## src/rtl/bnn_pkg.sv

```systemverilog
// Shared types and constants for the BNN data-SRAM arbiter.
// Owner tags carry an OWN_ prefix and arbiter states an ST_ prefix so their names do not collide.
package bnn_pkg;

    localparam int DSRAM_ADDR_W  = 13;
    localparam int DSRAM_CEN_BIT = 13;
    localparam int DSRAM_WEN_BIT = 14;

    typedef enum logic [1:0] {
        ST_IDLE,
        ST_PAUSE,
        ST_HOST
    } arb_state_t;

    typedef enum logic [1:0] {
        OWN_NONE,
        OWN_CORE,
        OWN_HOST
    } owner_t;

endpackage

```

## src/rtl/bnn_dsram_arb.sv

```systemverilog
// Single-port data-SRAM arbiter: core has priority, host is guaranteed a slot
// after a bounded wait by pausing the controller for one instruction.
//
// state    | meaning
// ST_IDLE  | core priority, host served when core idle
// ST_PAUSE | controller paused; current core access still honoured
// ST_HOST  | host priority; a colliding core access is dropped
module bnn_dsram_arb
    import bnn_pkg::*;
#(
    parameter int ADDR_W   = DSRAM_ADDR_W,
    parameter int DATA_W   = 16,
    parameter int MAX_WAIT = 4
) (
    input  logic              clk,
    input  logic              rst,
    input  logic [ADDR_W+1:0] core_ctrl,
    input  logic [DATA_W-1:0] core_wdata,
    output logic [DATA_W-1:0] core_rdata,
    output logic              core_rvalid,
    input  logic              ext_pause,
    output logic              core_pause,
    input  logic              host_valid,
    output logic              host_ready,
    input  logic              host_we,
    input  logic [ADDR_W-1:0] host_addr,
    input  logic [DATA_W-1:0] host_wdata,
    output logic [DATA_W-1:0] host_rdata,
    output logic              host_rvalid,
    output logic [ADDR_W-1:0] sram_addr,
    output logic [DATA_W-1:0] sram_d,
    output logic              sram_cen,
    output logic              sram_wen,
    input  logic [DATA_W-1:0] sram_q,
    output logic              arb_err
);

    localparam int WCNT_W = $clog2(MAX_WAIT + 1);
    localparam logic [WCNT_W-1:0] WCNT_MAX  = WCNT_W'(MAX_WAIT);
    localparam logic [WCNT_W-1:0] WCNT_TRIG = WCNT_W'(MAX_WAIT - 1);

    arb_state_t        state, state_nxt;
    owner_t            owner, owner_nxt;
    logic [WCNT_W-1:0] wcnt;
    logic              core_acc;
    logic              core_wr;
    logic              core_gnt;
    logic              host_xfer;

    assign core_acc = ~core_ctrl[ADDR_W];
    assign core_wr  = ~core_ctrl[ADDR_W+1];

    always_ff @(posedge clk) begin
        if (rst) begin
            state   <= ST_IDLE;
            owner   <= OWN_NONE;
            wcnt    <= '0;
            arb_err <= 1'b0;
        end else begin
            state <= state_nxt;
            owner <= owner_nxt;
            if (!host_valid || host_xfer)
                wcnt <= '0;
            else if (wcnt != WCNT_MAX)
                wcnt <= wcnt + 1'b1;
            if (state == ST_HOST && core_acc)
                arb_err <= 1'b1;
        end
    end

    always_comb begin
        state_nxt = state;
        case (state)
            ST_IDLE:  if (host_valid && !host_ready && wcnt >= WCNT_TRIG) state_nxt = ST_PAUSE;
            ST_PAUSE: state_nxt = ST_HOST;
            ST_HOST:  state_nxt = ST_IDLE;
            default:  state_nxt = ST_IDLE;
        endcase
    end

    // Everything combinational is gated by rst so outputs sit at reset values during reset.
    always_comb begin
        core_gnt   = !rst && core_acc && (state != ST_HOST);
        host_ready = !rst && host_valid && (state == ST_HOST || !core_acc);
        host_xfer  = host_ready;
        core_pause = !rst && (ext_pause || state == ST_PAUSE);

        sram_addr = '0;
        sram_d    = '0;
        sram_cen  = 1'b1;
        sram_wen  = 1'b1;
        owner_nxt = OWN_NONE;
        if (core_gnt) begin
            sram_addr = core_ctrl[ADDR_W-1:0];
            sram_d    = core_wdata;
            sram_cen  = 1'b0;
            sram_wen  = ~core_wr;
            if (!core_wr) owner_nxt = OWN_CORE;
        end else if (host_xfer) begin
            sram_addr = host_addr;
            sram_d    = host_wdata;
            sram_cen  = 1'b0;
            sram_wen  = ~host_we;
            if (!host_we) owner_nxt = OWN_HOST;
        end

        core_rvalid = !rst && (owner == OWN_CORE);
        host_rvalid = !rst && (owner == OWN_HOST);
        core_rdata  = core_rvalid ? sram_q : '0;
        host_rdata  = host_rvalid ? sram_q : '0;
    end

endmodule

```

## config.mk

```make
export PLATFORM = ihp-sg13g2
export DESIGN_NAME = bnn_dsram_arb
export DESIGN_NICKNAME = d
export VERILOG_FILES = /design/src/rtl/bnn_pkg.sv /design/src/rtl/bnn_dsram_arb.sv
export SDC_FILE = /design/constraint.sdc
export NUM_CORES = 1
export LEC_CHECK = 0
export ABC_AREA = 0
export ABC_CLOCK_PERIOD_IN_PS = 1200
export BUFFER_PORTS_ARGS = -buffer_cell sg13g2_buf_2
export CORE_MARGIN = 18
export CORE_UTILIZATION = 38
export CTS_CLUSTER_DIAMETER = 60
export CTS_CLUSTER_SIZE = 7
export DETAILED_ROUTE_END_ITERATION = 8
export PLACE_DENSITY = 0.85
export SLEW_MARGIN = 40
export SYNTH_ARGS = -nofsm -noshare
export SYNTH_HDL_FRONTEND = slang
export SYNTH_SLANG_ARGS = --single-unit
export TNS_END_PERCENT = 20
```

## constraint.sdc

```tcl
create_clock -name clk -period 1.2 [get_ports clk]
set_input_delay 0.24 -clock clk [delete_from_list [all_inputs] [get_ports clk]]
set_output_delay 0.24 -clock clk [all_outputs]
set_load 0.01 [all_outputs]
```

==> results of run 1 <==
==> worst min path at each step <==
stage | start | to | slack (ns) | cells after the start
floorplan | state[1] | state[0] | 0.26 | 1
global placement | state[0] | state[0] | 0.28 | 1
detailed placement | state[0] | state[0] | 0.28 | 1
CTS | host_we | owner[1] | 0.21 | 2
global route | host_we | owner[1] | 0.21 | 2
finish | host_we | owner[1] | 0.20 | 2
==> worst max-delay path, delay by kind of cell, from the launching register on <==
kind	cells	cell delay, ns
flops	1	0.21
compound gates	2	0.19
buf+inv	3	0.29
simple gates	1	0.11
==> sequential cells by signal, summed over array words and instances, names as in the netlist <==
register and cells:
wcnt 3, owner 2, state 2, arb_err 1
==> cell families after synthesis <==
group	share of synthesized area, %
and+or+nand+nor	40.39
AOI/OAI and AO/OA	16.85
other	0.3941
DFF	21.28
buffers and inverters	19.51
xor gates and xnor gates	1.576
==> power by group through the flow <==
| stage | Clock, mW | Sequential (mW) | Combinational, mW |
|---|---|---|---|
| 6_report | 0.106 | 0.366 | 0.270 |
| 5_1_grt | 0.117 | 0.365 | 0.292 |
| 4_1_cts | 0.107 | 0.366 | 0.264 |
| 3_5_place_dp | 0 | 0.371 | 0.261 |
| 3_3_place_gp | 0 | 0.370 | 0.257 |
| 2_1_floorplan | 0 | 0.370 | 0.0994 |
==> final cells by class <==
class / count / area, µm²
inverters: 35 / 190.5
fillers: 262 / 1266
multi-input cells: 117 / 1092
repair buffers: 173 / 1673
flip-flops and latches: 8 / 395.5
tie cells: 8 / 58.06
clock buffers: 3 / 27.22
==> layer usage <==
metal | GRT usage [%] | up-vias
Metal1 | - | 887
Metal5 | 0 | -
Metal3 | 15.10 | 29
Metal4 | 0.1778 | 2
Metal2 | 21.38 | 700
==> cell usage in the layout, fill, tap and decap left out, types with 2 or more instances in the layout <==
master    synthesis  routed
buf_8             3       7
nor2b_2           1       2
buf_1             5       8
inv_1            35      35
and2_1           34      34
tiehi             1       8
nand3_1          30      30
nor3_2            2       2
buf_2             2     158
buf_4             3       3
dfrbpq_1          8       6
dfrbpq_2          0       2
o21ai_1          30      30
a21oi_1           3       3
nor2_1            6       6
==> through the flow <==
stage / utilization (%) / hold WS [ns] / instance area (µm²) / power [mW] / instances
detailed placement: 69.98 / 0.2844 / 3291 / 0.6317 / 336
floorplan: - / 0.2603 / 1892 / 0.4695 / 181
global placement: 69.98 / 0.2803 / 3291 / 0.6270 / 336
global route: 73.07 / 0.2066 / 3436 / 0.7745 / 344
finish: 73.07 / 0.2045 / 3436 / 0.7416 / 344
CTS: 71.76 / 0.2062 / 3375 / 0.7373 / 342
==> timing repair <==
action                                  4_1_cts  5_1_grt
gates resized for setup                       7       10
pin swaps                                     3        6
endpoints found under the setup margin       28       50
setup buffers                                 3        2
==> out/metrics.cfg, run 1 <==
[run_status]
status=completed

[setup_path]
startpoint=state[1]
cp_data_arrival_time_ns=0.96
slowest_delay_ns=0.21
endpoint=sram_addr[2]
cpMostUsedCell=o21ai_1
rrSetupSlack_ns=0.24
worstPathRequired_ns=0.96
reg2reg_from=state[1]
reg2reg_to=state[0]
critPathKind=reg -> out
rr_worst_depth=5
worstPathMaxFanout=6
endpoint_kind=output port
crit_path_cell_trace=nor2b_2 -> o21ai_1 -> buf_8 -> buf_4 -> o21ai_1 -> buf_2
cp_slowest_cell=dfrbpq_2
startpoint_type=flop

[logic_synthesis]
synth_warnings=1
syn_inst=174
ys_ff_latch=8
ys_seq_area_share_pct=21.28
ys_types=23
synth.largest_area_cell=dfrbpq_1
synth_most_common_cell=inv_1
synthDominantCellAreaShare_pct=21.28
ys_top_cells_by_count=inv_1, and2_1, nand3_1, o21ai_1, dfrbpq_1
synth_flop_cell=dfrbpq_1
syn_area_per_cell_um2=10.58
synthTopCellsByArea=dfrbpq_1, and2_1, nand3_1
syn_area_um2=1842

[timing]
timing.setup.tns_ns=0
drv_fanout=0
skew_ns=0.006822
fin_crit_sh_pct=99.85
tightestPinTransition_ns=0.1973
grt_setup_unrepaired=true
max_freq_ghz=0.8346
hold_violations=0
setup_viol=0
drv_slew=0
setup_ws_ns=0.001751
fin_crit_ns=1.198
max_slew_margin_pct=92.13

[clock_tree]
clk_latency_ns=0.15
cts.sinks=8
tritoncts=done
clkTransAtPathRegs_ns=0.05
ctsHoldBuffers=0
ctsLongestPathBuffers=2
htree_levels=1
clockRootBuffer=buf_2
cts_inserted_buffers=3

[floorplan]
nWellTaps=0
die_h_um=105.6
start_util_pct=39.16
dieArea_um2=11150
boundaryPins=149
num_rows=18
core_area_um2=4703
die_w_um=105.6

[global_routing]
grt_pass1_vias=1549
track_usage_pct=8.971
grt_first_pass_wirelength_mm=10.81
grt_max_degree=9
grt-ovfl-total=0
antenna_found_initial=0

[pwr]
comb_power_share_pct=36.4
internal_power_mw=0.5632
switching_power_mw=0.1783
power_density_nw_per_um2=215.8
p_seq_share_pct=49.3
switching_share_pct=24.04
clockPowerShare_pct=14.3
irDropWorstVdd_mv=1.776
cellLeakagePower_nw=102.3

[route]
first_pass_iters=4
vias_per_cell=4.703
topRoutingLayerUsed=Metal5
vias=1618
drcViolationCount=0
ant_nets=0
wl_metal3_mm=3.832
wl_metal2_mm=3.773
wl_per_cell_um=22.51
drt-initial-drc-count=44
wl_mm=7.744
dr_wl_metal4_um=132

[flow_run]
drv_cap=0

[placed_design]
globalplace.congestion=0.6203
port_buffers=148
dp_hpwl_mm=6.723
pre_cts_slack_ns=0.03109

[worst_hold_path]
min_path_type=in -> reg

[layout]
nets=427
layout-drive-gt1-share_pct=51.16
areaGrowthSynthToFinish_pct=86.60
diodes=0

Power figures use the tool's default switching activity.
==> run 2, diff against run 1 <==
- CAP_MARGIN: default -> 20
- CORE_UTILIZATION: 38 -> 25
- PLACE_DENSITY: 0.85 -> default
- PLACE_DENSITY_LB_ADDON: default -> 0.12
==> run 2 against run 1 <==
  * Wire length down 2.2%
  * Final area fell by 1.2%
  * Sequential power about the same
  * Highest routed layer is now Metal4
  * Hold slack got worse by 0.0054 ns
  * Maximum frequency grew 1.0%
  * Die area is 33% higher
  * Critical path depth unchanged
  * Via count down 5.4%
  * Sequential share of layout area increased by 0.14 points
  * Largest power group unchanged
  * Largest cell class unchanged
  * Register-to-register slack improved by 0.09 ns
  * Critical path type unchanged
  * Combinational power down 4%
==> out/metrics.cfg, run 2 (same netlist as run 1, synthesis figures left out) <==
[floorplan]
die_w_um=121.8  ; was 105.6 µm
start_util_pct=25.92  ; was 39.16%
die_h_um=121.8  ; was 105.6 µm
boundaryPins=149  ; unchanged
num_rows=22  ; was 18
nWellTaps=0  ; unchanged
dieArea_um2=14840  ; was 11150 µm²
core_area_um2=7105  ; was 4703 µm²

[timing]
hold_violations=0  ; unchanged
drv_fanout=0  ; unchanged
fin_crit_ns=1.186  ; was 1.198 ns
setup_ws_ns=0.01418  ; was 0.001751 ns
grt_setup_unrepaired=true  ; unchanged
max_slew_margin_pct=93.04  ; was 92.13%
setup_viol=0  ; unchanged
fin_crit_sh_pct=98.82  ; was 99.85%
max_freq_ghz=0.8433  ; was 0.8346 GHz
fin_hold_ws_ns=0.1991  ; was 0.2045 ns
skew_ns=0.0009398  ; was 0.006822 ns
drv_slew=0  ; unchanged
tightestPinTransition_ns=0.1745  ; was 0.1973 ns

[pwr]
power_mw=0.7759  ; was 0.7416 mW
power_density_nw_per_um2=228.4  ; was 215.8 nW/µm²
cellLeakagePower_nw=250.1  ; was 102.3 nW
irDropWorstVdd_mv=1.072  ; was 1.776 mV

[route]
ant_nets=0  ; unchanged
wl_mm=7.576  ; was 7.744 mm
drt-initial-drc-count=60  ; was 44
first_pass_iters=4  ; unchanged
dr_wl_metal4_um=122  ; was 132 µm
wl_metal2_mm=3.761  ; was 3.773 mm
wl_metal3_mm=3.692  ; was 3.832 mm
wl_per_cell_um=22.09  ; was 22.51 µm
vias_per_cell=4.461  ; was 4.703
drcViolationCount=0  ; unchanged
vias=1530  ; was 1618

[clock_tree]
clk_latency_ns=0.16  ; was 0.15 ns
clkTransAtPathRegs_ns=0.03  ; was 0.05 ns
cts_inserted_buffers=3  ; unchanged
cts.sinks=8  ; unchanged
clockRootBuffer=buf_4  ; was buf_2
ctsHoldBuffers=0  ; unchanged
tritoncts=done  ; unchanged
htree_levels=1  ; unchanged
ctsLongestPathBuffers=2  ; unchanged

[layout]
nets=426  ; was 427
top_regs=wcnt: 3 flops, owner: 2 flops, state: 2 flops  ; unchanged
regMostFlops=wcnt  ; unchanged
layout-drive-gt1-share_pct=51.31  ; was 51.16%
fillers=471  ; was 262
final_cell_mix=buf_2, inv_1, and2_1  ; unchanged
fin_area_um2=3397  ; was 3436 µm²
largest_register_ffs=3  ; unchanged
areaGrowthSynthToFinish_pct=84.43  ; was 86.60%
diodes=0  ; unchanged
layout_commonest_cell=buf_2  ; unchanged

[global_routing]
use_metal2_pct=15.53  ; was 21.38%
busiest_layer=Metal2  ; unchanged
grt_pass1_vias=1557  ; was 1549
grt_use_metal4_pct=0  ; was 0.1778%
track_usage_pct=6.447  ; was 8.971%
grt_max_degree=9  ; unchanged
antenna_found_initial=0  ; unchanged
grt_util_metal3_pct=10.78  ; was 15.10%
grt_first_pass_wirelength_mm=10.47  ; was 10.81 mm
grt-ovfl-total=0  ; unchanged

[setup_path]
startpoint=state[1]  ; unchanged
rr_worst_depth=5  ; unchanged
reg2reg_to=state[0]  ; unchanged
cp_data_arrival_time_ns=0.95  ; was 0.96 ns
reg2reg_from=state[1]  ; unchanged
endpoint_kind=output port  ; unchanged
worstPathMaxFanout=5  ; was 6
worstPathRequired_ns=0.96  ; about the same
startpoint_type=flop  ; unchanged
critPathKind=reg -> out  ; unchanged
rrSetupSlack_ns=0.33  ; was 0.24 ns

[placed_design]
globalplace.congestion=0.5780  ; was 0.6203
pre_cts_slack_ns=0.02367  ; was 0.03109 ns
port_buffers=148  ; unchanged
dp_hpwl_mm=6.757  ; was 6.723 mm
placed_area_um2=3257  ; was 3291 µm²

[run_status]
status=completed  ; unchanged

[worst_hold_path]
holdPathStages=2  ; unchanged
whs_endpoint=owner[1]  ; unchanged
min_from=host_we  ; unchanged
min_path_type=in -> reg  ; unchanged

[flow_run]
drv_cap=0  ; unchanged

## run 2: area by class of cell
cell class	count	area (µm²)	share of cell area (%)
Multi-Input combinational cell	117	1092	32.16
Tie cell	8	58.06	1.709
Timing Repair Buffer	172	1617	47.60
Inverter	35	190.5	5.609
Clock buffer	3	43.55	1.282
Sequential cell	8	395.5	11.65
## run 2: critical path: stages (launching register included)
cell	delay [ns]
dfrbpq_2	0.19
nor2b_2	0.11
o21ai_1	0.09
buf_2	0.10
buf_2	0.10
o21ai_1	0.09
buf_2	0.11
## run 2: repair_timing
action                                  in CTS  in global routing
pin swaps                                    0                  4
endpoints found under the setup margin      28                 51
setup buffers                                2                  3
resized for setup                            9                  7
## run 2: worst max path at each step
stage | to | cells past startpoint | slack [ns]
after floorplan | host_rdata[10] | 4 | 0.22
after global placement | sram_d[5] | 6 | 0.05
after detailed placement | sram_d[5] | 6 | 0.02
after CTS | sram_d[1] | 6 | 0.002
after global routing | sram_d[3] | 7 | -0.05
final | sram_addr[2] | 6 | 0.01
## run 2: where the power goes
| part | internal, mW | switching, mW |
|---|---|---|
| logic | 0.144 | 0.117 |
| registers | 0.365 | 0.00195 |
| clock network | 0.0913 | 0.0569 |
## run 2: metrics by stage
step	setup TNS, ns	util (%)	instances
3_5_place_dp	0	45.84	335
6_report	0	47.80	343
3_3_place_gp	0	45.84	335
2_1_floorplan	0	-	181
5_1_grt	-1.048	47.80	343
4_1_cts	0	47.11	340
## run 2: metal layers
| metal | vias up | share of wire (%) |
|---|---|---|
| Metal1 | 887 | - |
| Metal2 | 629 | 50 |
| Metal3 | 14 | 49 |
| Metal4 | 0 | 1.6 |
| Metal5 | - | 0 |
